==> config.mk <==
export PLATFORM = asap7
export DESIGN_NAME = ram_alu_master_flat
export DESIGN_NICKNAME = d
export VERILOG_FILES = /design/src/rtl/ram_alu_if.sv /design/src/rtl/ram_alu_master.sv /design/src/flat_wrapper.sv
export SDC_FILE = /design/constraint.sdc
export NUM_CORES = 1
export LEC_CHECK = 0
export BUFFER_PORTS_ARGS = -buffer_cell BUFx2_ASAP7_75t_R
export CELL_PAD_IN_SITES_DETAIL_PLACEMENT = 0
export CELL_PAD_IN_SITES_GLOBAL_PLACEMENT = 1
export CORE_AREA = 1 1 14.8 15
export CORNER = TC
export CTS_BUF_LIST = BUFx8_ASAP7_75t_R
export DETAILED_ROUTE_END_ITERATION = 7
export DIE_AREA = 0 0 15.8 16
export PLACE_DENSITY = 0.69
export SLEW_MARGIN = 20
export SYNTH_ARGS = -nofsm -noshare
export SYNTH_HDL_FRONTEND = slang
export SYNTH_SLANG_ARGS = --single-unit
==> constraint.sdc <==
# times in ps, capacitances in fF
create_clock -name clk -period 540 [get_ports clk]
set_clock_uncertainty 20 [all_clocks]
set_input_delay 135 -clock clk [delete_from_list [all_inputs] [get_ports clk]]
set_output_delay 135 -clock clk [all_outputs]
set_load 5 [all_outputs]
==> src/rtl/ram_alu_if.sv <==
// ram_alu_if: bundles the request/response handshake and the RAM_ALU bus
// driven by ram_alu_master.
//   master modport : the sequencer side (drives req_ready, rsp_*, alu_* except alu_dout)
//   slave modport  : the client/slave side (drives req_*, rsp_ready, alu_dout)
// Signals:
//   req_valid/req_ready/req_op/req_x/req_y  request port
//   rsp_valid/rsp_ready/rsp_data/rsp_err    response port
//   alu_e/alu_op/alu_din/alu_addr/alu_w/alu_r/alu_dout  RAM_ALU bus
interface ram_alu_if #(
  parameter int DATA_W = 16,
  parameter int RES_W  = 32
);
  logic              req_valid;
  logic              req_ready;
  logic [1:0]        req_op;
  logic [DATA_W-1:0] req_x;
  logic [DATA_W-1:0] req_y;
  logic              rsp_valid;
  logic              rsp_ready;
  logic [RES_W-1:0]  rsp_data;
  logic              rsp_err;
  logic              alu_e;
  logic [1:0]        alu_op;
  logic [DATA_W-1:0] alu_din;
  logic [1:0]        alu_addr;
  logic              alu_w;
  logic              alu_r;
  logic [RES_W-1:0]  alu_dout;

  modport master (
    input  req_valid, req_op, req_x, req_y, rsp_ready, alu_dout,
    output req_ready, rsp_valid, rsp_data, rsp_err,
    output alu_e, alu_op, alu_din, alu_addr, alu_w, alu_r
  );

  modport slave (
    output req_valid, req_op, req_x, req_y, rsp_ready, alu_dout,
    input  req_ready, rsp_valid, rsp_data, rsp_err,
    input  alu_e, alu_op, alu_din, alu_addr, alu_w, alu_r
  );
endinterface

==> src/rtl/ram_alu_master.sv <==
// ram_alu_master: initiator for a RAM_ALU slave. Accepts one (op, X, Y)
// request, writes X to addr 0, Y to addr 1, reads the result from addr 2 and
// returns it on the response port. All outputs are registered.
// Ports:
//   clk  rising-edge clock
//   rst  synchronous active-high reset
//   bus  ram_alu_if.master (request, response and RAM_ALU bus signals)
// Parameters:
//   DATA_W operand width, RES_W result width,
//   HOLD_CYC cycles per write phase (>=1), READ_LAT cycles of read before sampling (>=1)
module ram_alu_master #(
  parameter int DATA_W   = 16,
  parameter int RES_W    = 32,
  parameter int HOLD_CYC = 1,
  parameter int READ_LAT = 2
) (
  input logic      clk,
  input logic      rst,
  ram_alu_if.master bus
);

  localparam int MAX_CYC = (HOLD_CYC > READ_LAT) ? HOLD_CYC : READ_LAT;
  localparam int CNT_W   = $clog2(MAX_CYC + 1);
  localparam logic [CNT_W-1:0] HOLD_LAST = CNT_W'(HOLD_CYC - 1);
  localparam logic [CNT_W-1:0] READ_LAST = CNT_W'(READ_LAT - 1);
  localparam logic [CNT_W-1:0] CNT_ZERO  = CNT_W'(0);
  localparam logic [CNT_W-1:0] CNT_ONE   = CNT_W'(1);

  typedef enum logic [2:0] {
    S_IDLE = 3'd0,
    S_WR_X = 3'd1,
    S_WR_Y = 3'd2,
    S_RD   = 3'd3,
    S_RESP = 3'd4
  } state_t;

  state_t            state_r;
  logic [CNT_W-1:0]  cnt_r;
  logic [DATA_W-1:0] y_r;
  logic              err_r;

  logic              req_ready_r;
  logic              rsp_valid_r;
  logic [RES_W-1:0]  rsp_data_r;
  logic              rsp_err_r;
  logic              alu_e_r;
  logic [1:0]        alu_op_r;
  logic [DATA_W-1:0] alu_din_r;
  logic [1:0]        alu_addr_r;
  logic              alu_w_r;
  logic              alu_r_r;

  // Divisor-zero flag: op1/op2 divide by Y, op3 divides by X-Y.
  function automatic logic div_zero(input logic [1:0] op,
                                    input logic [DATA_W-1:0] x,
                                    input logic [DATA_W-1:0] y);
    logic res;
    case (op)
      2'd1:    res = (y == '0);
      2'd2:    res = (y == '0);
      2'd3:    res = (x == y);
      default: res = 1'b0;
    endcase
    return res;
  endfunction

  // Sequencer: outputs are loaded for the state being entered, so each bus
  // phase appears on the cycle right after the edge that starts it.
  always_ff @(posedge clk) begin
    if (rst) begin
      state_r     <= S_IDLE;
      cnt_r       <= CNT_ZERO;
      y_r         <= '0;
      err_r       <= 1'b0;
      req_ready_r <= 1'b1;
      rsp_valid_r <= 1'b0;
      rsp_data_r  <= '0;
      rsp_err_r   <= 1'b0;
      alu_e_r     <= 1'b0;
      alu_op_r    <= 2'd0;
      alu_din_r   <= '0;
      alu_addr_r  <= 2'd0;
      alu_w_r     <= 1'b0;
      alu_r_r     <= 1'b0;
    end else begin
      case (state_r)
        S_IDLE: begin
          if (bus.req_valid && req_ready_r) begin
            y_r         <= bus.req_y;
            err_r       <= div_zero(bus.req_op, bus.req_x, bus.req_y);
            req_ready_r <= 1'b0;
            alu_e_r     <= 1'b1;
            alu_op_r    <= bus.req_op;
            alu_addr_r  <= 2'd0;
            alu_din_r   <= bus.req_x;
            alu_w_r     <= 1'b1;
            alu_r_r     <= 1'b0;
            cnt_r       <= HOLD_LAST;
            state_r     <= S_WR_X;
          end else begin
            req_ready_r <= 1'b1;
          end
        end
        S_WR_X: begin
          if (cnt_r == CNT_ZERO) begin
            alu_addr_r <= 2'd1;
            alu_din_r  <= y_r;
            cnt_r      <= HOLD_LAST;
            state_r    <= S_WR_Y;
          end else begin
            cnt_r <= cnt_r - CNT_ONE;
          end
        end
        S_WR_Y: begin
          if (cnt_r == CNT_ZERO) begin
            alu_addr_r <= 2'd2;
            alu_w_r    <= 1'b0;
            alu_r_r    <= 1'b1;
            cnt_r      <= READ_LAST;
            state_r    <= S_RD;
          end else begin
            cnt_r <= cnt_r - CNT_ONE;
          end
        end
        S_RD: begin
          if (cnt_r == CNT_ZERO) begin
            // Sample the slave at the edge closing the last read cycle.
            rsp_data_r  <= bus.alu_dout;
            rsp_valid_r <= 1'b1;
            rsp_err_r   <= err_r;
            alu_e_r     <= 1'b0;
            alu_w_r     <= 1'b0;
            alu_r_r     <= 1'b0;
            state_r     <= S_RESP;
          end else begin
            cnt_r <= cnt_r - CNT_ONE;
          end
        end
        S_RESP: begin
          // req_ready only rises after the handshake edge: no same-cycle re-accept.
          if (bus.rsp_ready) begin
            rsp_valid_r <= 1'b0;
            req_ready_r <= 1'b1;
            state_r     <= S_IDLE;
          end else begin
            rsp_valid_r <= 1'b1;
          end
        end
        default: begin
          state_r     <= S_IDLE;
          req_ready_r <= 1'b1;
          rsp_valid_r <= 1'b0;
          alu_e_r     <= 1'b0;
          alu_w_r     <= 1'b0;
          alu_r_r     <= 1'b0;
        end
      endcase
    end
  end

  assign bus.req_ready = req_ready_r;
  assign bus.rsp_valid = rsp_valid_r;
  assign bus.rsp_data  = rsp_data_r;
  assign bus.rsp_err   = rsp_err_r;
  assign bus.alu_e     = alu_e_r;
  assign bus.alu_op    = alu_op_r;
  assign bus.alu_din   = alu_din_r;
  assign bus.alu_addr  = alu_addr_r;
  assign bus.alu_w     = alu_w_r;
  assign bus.alu_r     = alu_r_r;

endmodule

==> src/flat_wrapper.sv <==
// flat-port wrapper written by rule: the top's interface ports become plain ports
module ram_alu_master_flat 
#(
  parameter int DATA_W   = 16,
  parameter int RES_W    = 32,
  parameter int HOLD_CYC = 1,
  parameter int READ_LAT = 2
)
  (clk, rst, bus_req_valid, bus_req_op, bus_req_x, bus_req_y, bus_rsp_ready, bus_alu_dout, bus_req_ready, bus_rsp_valid, bus_rsp_data, bus_rsp_err, bus_alu_e, bus_alu_op, bus_alu_din, bus_alu_addr, bus_alu_w, bus_alu_r);
  ram_alu_if #(.DATA_W(DATA_W), .RES_W(RES_W)) bus_i ();
  input logic clk;
  input logic rst;
  input wire logic [$bits(bus_i.req_valid)-1:0] bus_req_valid;
  input wire logic [$bits(bus_i.req_op)-1:0] bus_req_op;
  input wire logic [$bits(bus_i.req_x)-1:0] bus_req_x;
  input wire logic [$bits(bus_i.req_y)-1:0] bus_req_y;
  input wire logic [$bits(bus_i.rsp_ready)-1:0] bus_rsp_ready;
  input wire logic [$bits(bus_i.alu_dout)-1:0] bus_alu_dout;
  output wire logic [$bits(bus_i.req_ready)-1:0] bus_req_ready;
  output wire logic [$bits(bus_i.rsp_valid)-1:0] bus_rsp_valid;
  output wire logic [$bits(bus_i.rsp_data)-1:0] bus_rsp_data;
  output wire logic [$bits(bus_i.rsp_err)-1:0] bus_rsp_err;
  output wire logic [$bits(bus_i.alu_e)-1:0] bus_alu_e;
  output wire logic [$bits(bus_i.alu_op)-1:0] bus_alu_op;
  output wire logic [$bits(bus_i.alu_din)-1:0] bus_alu_din;
  output wire logic [$bits(bus_i.alu_addr)-1:0] bus_alu_addr;
  output wire logic [$bits(bus_i.alu_w)-1:0] bus_alu_w;
  output wire logic [$bits(bus_i.alu_r)-1:0] bus_alu_r;
  assign bus_i.req_valid = bus_req_valid;
  assign bus_i.req_op = bus_req_op;
  assign bus_i.req_x = bus_req_x;
  assign bus_i.req_y = bus_req_y;
  assign bus_i.rsp_ready = bus_rsp_ready;
  assign bus_i.alu_dout = bus_alu_dout;
  assign bus_req_ready = bus_i.req_ready;
  assign bus_rsp_valid = bus_i.rsp_valid;
  assign bus_rsp_data = bus_i.rsp_data;
  assign bus_rsp_err = bus_i.rsp_err;
  assign bus_alu_e = bus_i.alu_e;
  assign bus_alu_op = bus_i.alu_op;
  assign bus_alu_din = bus_i.alu_din;
  assign bus_alu_addr = bus_i.alu_addr;
  assign bus_alu_w = bus_i.alu_w;
  assign bus_alu_r = bus_i.alu_r;
  ram_alu_master #(.DATA_W(DATA_W), .RES_W(RES_W), .HOLD_CYC(HOLD_CYC), .READ_LAT(READ_LAT)) u_core (.clk(clk), .rst(rst), .bus(bus_i));
endmodule
==> flow_summary_export.csv, run 1 <==
group,metric,value,unit
finish,area_delta_synth_final,22.2,%
finish,n_antenna_cell,0,
cts,clkSinkCount,80,
critical_path,timing.reg2reg.worst_path_depth,5,
critical_path,crit_path_cell_trace,"NAND2x2, OR4x1, BUFx3, NAND2x1, OA211x2",
cts,htree_num_levels,3,
critical_path,worst-setup-path-type,"reg -> reg",
detailed_routing,drt_first_iter_violations,87,
pwr,internal_power,0.000446,W
critical_path,crit_path_start,"u_core.state_r[1]$_SDFFE_PP0P_",
finish,layout.cells.most_common,"BUFx2_ASAP7_75t_R",
pwr,power_leakage,58.2,nW
finish,post_route_cells_drive_above_1_share,45.8,%
synthesis,synth_comb_area_leader,"compound AO/OA/AOI/OAI gates",
flow_run,max_cap_viol_count,0,
place,dpl-instance-area,64.9,um^2
synthesis,synth-compound-area-share,22.2,%
synthesis,yosysSeqAreaShare,42.0,%
cts,cts_tree,"done",
timing,total_negative_setup_slacks,0,ps
synthesis,postSynthAreaPerCell,0.130,um^2
synthesis,synth_cell_type_count,29,
critical_path,critical_path.max_stage_delay,87,ps
finish,most_used_cells_in_the_layout_excluding_fill_and_tap_cells,"127 x BUFx2_ASAP7_75t_R, 80 x DFFHQNx1_ASAP7_75t_R, 75 x NAND2x1_ASAP7_75t_R, 73 x OA211x2_ASAP7_75t_R, 67 x INVx1_ASAP7_75t_R",
synthesis,ys_warn_count,1,
detailed_routing,routedWlPerCell,1.93,um
cts,ctsLongestPathBuffers,2,
cts,cts.clk_slew.worst_paths,19,ps
floorplanning,ioPinCount,128,
global_routing,grt_overflow,0,
timing,slew_violations,0,
pwr,pwr-share-clk,19.8,%
floorplanning,die_h,16,um
floorplanning,coreArea,190,um^2
critical_path,crit-reg2reg-launch,"u_core.state_r[1]$_SDFFE_PP0P_",
timing,slew_headroom,62.5,%
detailed_routing,route.final.wire_length,1.25,mm
floorplanning,die_area,253,um^2
pwr,total_switching_power,0.000279,W
timing,worstMarginPinSlew,120,ps
global_routing,track_usage,6.03,%
detailed_routing,routed_vias_inst,6.34,
floorplanning,die_width,15.8,um
finish,design_area,67.8,um^2
critical_path,regToRegSetupSlack,189,ps
pwr,comb_power_share,40.5,%
synthesis,synth_xor_area_share,3.75,%
synthesis,cells_after_synth,428,
cts,clk_latency,55,ps
timing,setup-violations-final,0,
critical_path,timing.rr.end,"u_core.y_r[9]$_SDFFE_PP0P_",
place,place.gp.congestion,0.554,
synthesis,synth-adder-area-share,0,%
floorplanning,start_util,29.3,%
min_path,holdCritStartpoint,"u_core.bus.alu_addr[1]$_SDFFE_PP0P_",
synthesis,synth.cell_area,55.5,um^2
cts,cts_root_buffer,"BUFx8_ASAP7_75t_R",
synthesis,synthSimpleGateAreaFrac,20.4,%
floorplanning,std_cell_rows,51,
min_path,timing.hold.worst_path_depth,1,
critical_path,worstPathMaxFanout,30,
global_routing,via_count_of_the_first_global_routing_pass,3902,
timing,finalCritPeriodShare,65.0,%
critical_path,end_kind,"register",
timing,grt_setup_unrepaired,"no",
finish,finish.net_count,611,
critical_path,path_buf_inv,1,
pwr,power.density,10700,nW/um^2
pwr,switching_share,38.4,%
timing,period_minus_slack,351,ps
global_routing,grt_start_max_net_pins,49,
critical_path,crit_arrival,374,ps
detailed_routing,detailedRoute.firstPassIterationCount,4,
synthesis,synth_nets,498,
min_path,classification_of_the_worst_slack_hold_path,"reg -> reg",
pwr,p_seq_share,39.7,%
global_routing,grt_first_pass_wirelength,1.94,mm
timing,achievable-frequency,2850,MHz
detailed_routing,antenna_nets_post_route,0,
status,status,"complete, no violations",
detailed_routing,drc_markers,0,
cts,ctsResizeCount,0,
timing,timing.final.hold_violations,0,
place,port_buffers,127,
cts,holdBufCountCts,0,
critical_path,worst-endpoint-required,563,ps
place,dp_hpwl,931,um
min_path,min_to,"u_core.bus.alu_addr[1]$_SDFFE_PP0P_",
synthesis,yosys_register_bits,80,
cts,number_of_setup_buffers_added_after_cts,0,
critical_path,crit_path_start_kind,"register",
cts,cts_buffers,9,
detailed_routing,via_count,4107,
pwr,worst_vdd_rail_ir_drop,2.16,mV
critical_path,cpLargestDelayFamily,"simple AND/OR/NAND/NOR gates",
critical_path,timing.critical_path.slowest_stage_cell,"DFFHQNx1_ASAP7_75t_R",
## registers in the layout (all words and copies together), names as in the netlist
signal,cells
u_core.bus.alu_addr,2
u_core.bus.alu_din,16
u_core.bus.alu_e,1
u_core.bus.alu_op,2
u_core.bus.alu_r,1
u_core.bus.alu_w,1
u_core.bus.req_ready,1
u_core.bus.rsp_data,32
u_core.bus.rsp_err,1
u_core.bus.rsp_valid,1
u_core.cnt_r,2
u_core.err_r,1
u_core.state_r,3
u_core.y_r,16
## worst max path at each step
stage,end,slack (ps),cells past startpoint
global route,u_core.bus.rsp_data[20]$_SDFFE_PP0P_,180,6
global placement,u_core.y_r[10]$_SDFFE_PP0P_,147,6
detailed placement,u_core.y_r[9]$_SDFFE_PP0P_,142,6
CTS,u_core.y_r[9]$_SDFFE_PP0P_,193,5
finish,u_core.y_r[9]$_SDFFE_PP0P_,189,5
floorplan,u_core.err_r$_SDFFE_PP0P_,201,6
## per-stage QoR
step           power, W  instances  util, %  hold slack, ps  worst slack, ps
5_1_grt        0.000751        648     35.8            35.0              180
2_1_floorplan  0.000557        428        -            31.4              201
3_3_place_gp   0.000588        632     34.2            33.4              147
3_5_place_dp   0.000590        632     34.2            33.8              142
4_1_cts        0.000731        648     35.8            33.8              193
6_report       0.000725        648     35.8            33.1              189
## Yosys cell counts (all sizes together)
cell type / instances / area, um^2
AOI211: 2 / 0.350
AOI21: 3 / 0.350
OR2: 1 / 0.0875
NAND2: 76 / 6.71
AND4: 9 / 0.919
AND3: 2 / 0.190
OA21: 5 / 0.510
BUF: 30 / 3.41
OR3: 3 / 0.277
OAI21: 2 / 0.233
OR4: 6 / 0.612
AOI22: 2 / 0.292
INV: 69 / 3.03
XNOR2: 13 / 2.08
AND5: 1 / 0.117
OA211: 73 / 8.51
DFFHQN: 80 / 23.3
AO21: 24 / 2.10
AND2: 5 / 0.437
NOR2: 20 / 1.75
OR5: 2 / 0.233
## power groups by stage
stage / clock (W) / sequential (W) / combinational, W
2_1_floorplan: 0 / 0.000288 / 0.000269
3_3_place_gp: 0 / 0.000295 / 0.000293
3_5_place_dp: 0 / 0.000295 / 0.000295
4_1_cts: 0.000146 / 0.000288 / 0.000296
5_1_grt: 0.000152 / 0.000291 / 0.000308
6_report: 0.000143 / 0.000288 / 0.000294
## logic make-up after synthesis
logic type / Yosys count
and+or+nand+nor: 125
buffers and inverters: 99
xor gates and xnor gates: 13
AOI/OAI and AO/OA: 111
DFF: 80
## final cells by class
class | instances | area, um^2
clock buffers | 9 | 1.57
clock inverters | 7 | 1.40
fillers | 978 | 122
inverters | 69 | 3.05
multi-input cells | 249 | 25.8
flip-flops and latches | 80 | 23.3
well taps | 102 | 2.97
repair buffers | 132 | 9.75
## worst reg2reg max path, stage by stage (launching register included)
cell and delay [ps]:
DFFHQNx1_ASAP7_75t_R 87, NAND2x2_ASAP7_75t_R 29, OR4x1_ASAP7_75t_R 79, BUFx3_ASAP7_75t_R 66, NAND2x1_ASAP7_75t_R 29, OA211x2_ASAP7_75t_R 29
## metal layers
metal | global-route usage (%) | vias up | wire length, um
M7 | 0 | - | 0
M6 | 0 | 0 | 4
M5 | 2.97 | 3 | 79
M4 | 2.34 | 83 | 99
M3 | 10.7 | 231 | 555
M2 | 13.7 | 2144 | 514
M1 | - | 1646 | -
Note: power is estimated with default switching activity, not from simulation.
==> inputs of run 2 (changes only) <==
==> constraint.sdc (replaced) <==
# times in ps, capacitances in fF
create_clock -name clk -period 337 [get_ports clk]
set_clock_uncertainty 20 [all_clocks]
set_input_delay 84.25 -clock clk [delete_from_list [all_inputs] [get_ports clk]]
set_output_delay 84.25 -clock clk [all_outputs]
set_load 5 [all_outputs]
==> flow_summary_export.csv, run 2 (synthesis results as in run 1) <==
group,metric,value,unit
status,status,"complete, no violations",
place,port_buffers,127,
cts,ctsLongestPathBuffers,2,
critical_path,critical_path.max_stage_delay,73,ps
critical_path,worst-endpoint-required,358,ps
timing,setup-violations-final,0,
timing,period_minus_slack,297,ps
finish,finish.net_count,620,
floorplanning,die_h,16,um
cts,cts_buffers,9,
finish,fin_cells,657,
finish,largest_reg_flops,32,
pwr,pwr-share-clk,18.6,%
floorplanning,start_util,29.3,%
pwr,worst_vdd_rail_ir_drop,3.77,mV
floorplanning,coreArea,190,um^2
detailed_routing,route.final.wire_length,1.24,mm
finish,layout.cells.most_common,"BUFx2_ASAP7_75t_R",
detailed_routing,routed_vias_inst,6.20,
detailed_routing,antenna_nets_post_route,0,
critical_path,end_kind,"register",
cts,clkSinkCount,80,
timing,slew_violations,0,
critical_path,worstPathMaxFanout,19,
detailed_routing,routedWlPerCell,1.89,um
timing,total_negative_setup_slacks,0,ps
detailed_routing,drc_markers,0,
place,place.gp.congestion,0.559,
global_routing,grt_first_pass_wirelength,1.93,mm
cts,cts.clk_slew.worst_paths,17,ps
global_routing,track_usage,6.02,%
min_path,classification_of_the_worst_slack_hold_path,"reg -> reg",
critical_path,path_common_cell,"BUFx3_ASAP7_75t_R",
pwr,power_leakage,60.3,nW
finish,area_delta_synth_final,22.7,%
timing,finalCritPeriodShare,88.2,%
global_routing,via_count_of_the_first_global_routing_pass,3978,
finish,most_used_cells_in_the_layout_excluding_fill_and_tap_cells,"127 x BUFx2_ASAP7_75t_R, 80 x DFFHQNx1_ASAP7_75t_R, 75 x NAND2x1_ASAP7_75t_R, 73 x OA211x2_ASAP7_75t_R, 70 x INVx1_ASAP7_75t_R",
critical_path,crit_path_cell_trace,"BUFx3, NAND2x2, OR4x1, BUFx3, NAND2x1, OA211x2",
pwr,power.density,17100,nW/um^2
critical_path,crit_arrival,318,ps
floorplanning,std_cell_rows,51,
cts,holdBufCountCts,0,
place,place_inst,641,
global_routing,grt_start_max_net_pins,71,
critical_path,crit_path_start_kind,"register",
cts,htree_num_levels,3,
timing,slew_headroom,64.6,%
place,dp_hpwl,934,um
detailed_routing,drt_first_iter_violations,93,
finish,post_route_cells_drive_above_1_share,46.1,%
cts,cts_root_buffer,"BUFx8_ASAP7_75t_R",
detailed_routing,detailedRoute.firstPassIterationCount,3,
timing,timing.final.hold_violations,0,
pwr,comb_power_share,42.3,%
timing,achievable-frequency,3360,MHz
cts,clk_latency,54,ps
critical_path,timing.critical_path.slowest_stage_cell,"DFFHQNx1_ASAP7_75t_R",
pwr,p_seq_share,39.2,%
pwr,internal_power,0.000736,W
pwr,switching_share,36.7,%
critical_path,path_buf_inv,2,
cts,number_of_setup_buffers_added_after_cts,0,
detailed_routing,via_count,4071,
timing,worstMarginPinSlew,113,ps
global_routing,grt_overflow,0,
floorplanning,die_width,15.8,um
critical_path,worst-setup-path-type,"reg -> reg",
cts,ctsResizeCount,0,
critical_path,cpLargestDelayFamily,"simple AND/OR/NAND/NOR gates",
cts,cts_tree,"done",
pwr,total_switching_power,0.000427,W
timing,grt_setup_unrepaired,"no",
floorplanning,ioPinCount,128,
pwr,power,0.00116,W
flow_run,max_cap_viol_count,0,
floorplanning,die_area,253,um^2
finish,n_antenna_cell,0,
run 2: per-layer routing:
metal | GRT usage (%) | vias to the layer above | routed length, um
M7 | 0 | - | 0
M6 | 0 | 0 | 0
M5 | 3.72 | 0 | 96
M4 | 2.23 | 84 | 113
M3 | 10.4 | 238 | 528
M2 | 13.5 | 2085 | 502
M1 | - | 1664 | -
run 2: power by group through the flow:
stage               Clock (W)  Sequential, W  Combinational (W)
finish               0.000216       0.000456           0.000492
global route         0.000229       0.000460           0.000516
CTS                  0.000219       0.000457           0.000495
detailed placement          0       0.000466           0.000493
global placement            0       0.000466           0.000491
floorplan                   0       0.000461           0.000431
run 2: area by class of cell:
class	count	area, um^2
fill	933	121
multi-input combinational	249	25.8
sequential	80	23.3
timing repair buffer	141	10.8
inverter	69	3.05
tap	102	2.97
clock buffer	11	1.92
clock inverter	5	0.292
run 2: through the flow:
stage	hold slack [ps]	setup WS [ps]	cell area [um^2]	util (%)
3_5_place_dp	34.1	30.5	65.9	34.8
5_1_grt	37.2	27.4	68.2	35.9
3_3_place_gp	33.5	33.8	65.9	34.8
4_1_cts	34.4	41.4	68.2	35.9
2_1_floorplan	31.4	49.2	55.5	-
6_report	34.1	39.7	68.2	35.9
run 2: path summary, 6_finish.rpt:
kind / depth (start not counted) / end / slack (ps) / startpoint
max: 6 / u_core.y_r[9]$_SDFFE_PP0P_ / 40 / u_core.state_r[0]$_SDFFE_PP0P_
min: 1 / u_core.bus.alu_addr[1]$_SDFFE_PP0P_ / 34 / u_core.bus.alu_addr[1]$_SDFFE_PP0P_
max reg2reg: 6 / u_core.y_r[9]$_SDFFE_PP0P_ / 40 / u_core.state_r[0]$_SDFFE_PP0P_
min reg2reg: 1 / u_core.bus.alu_addr[1]$_SDFFE_PP0P_ / 34 / u_core.bus.alu_addr[1]$_SDFFE_PP0P_
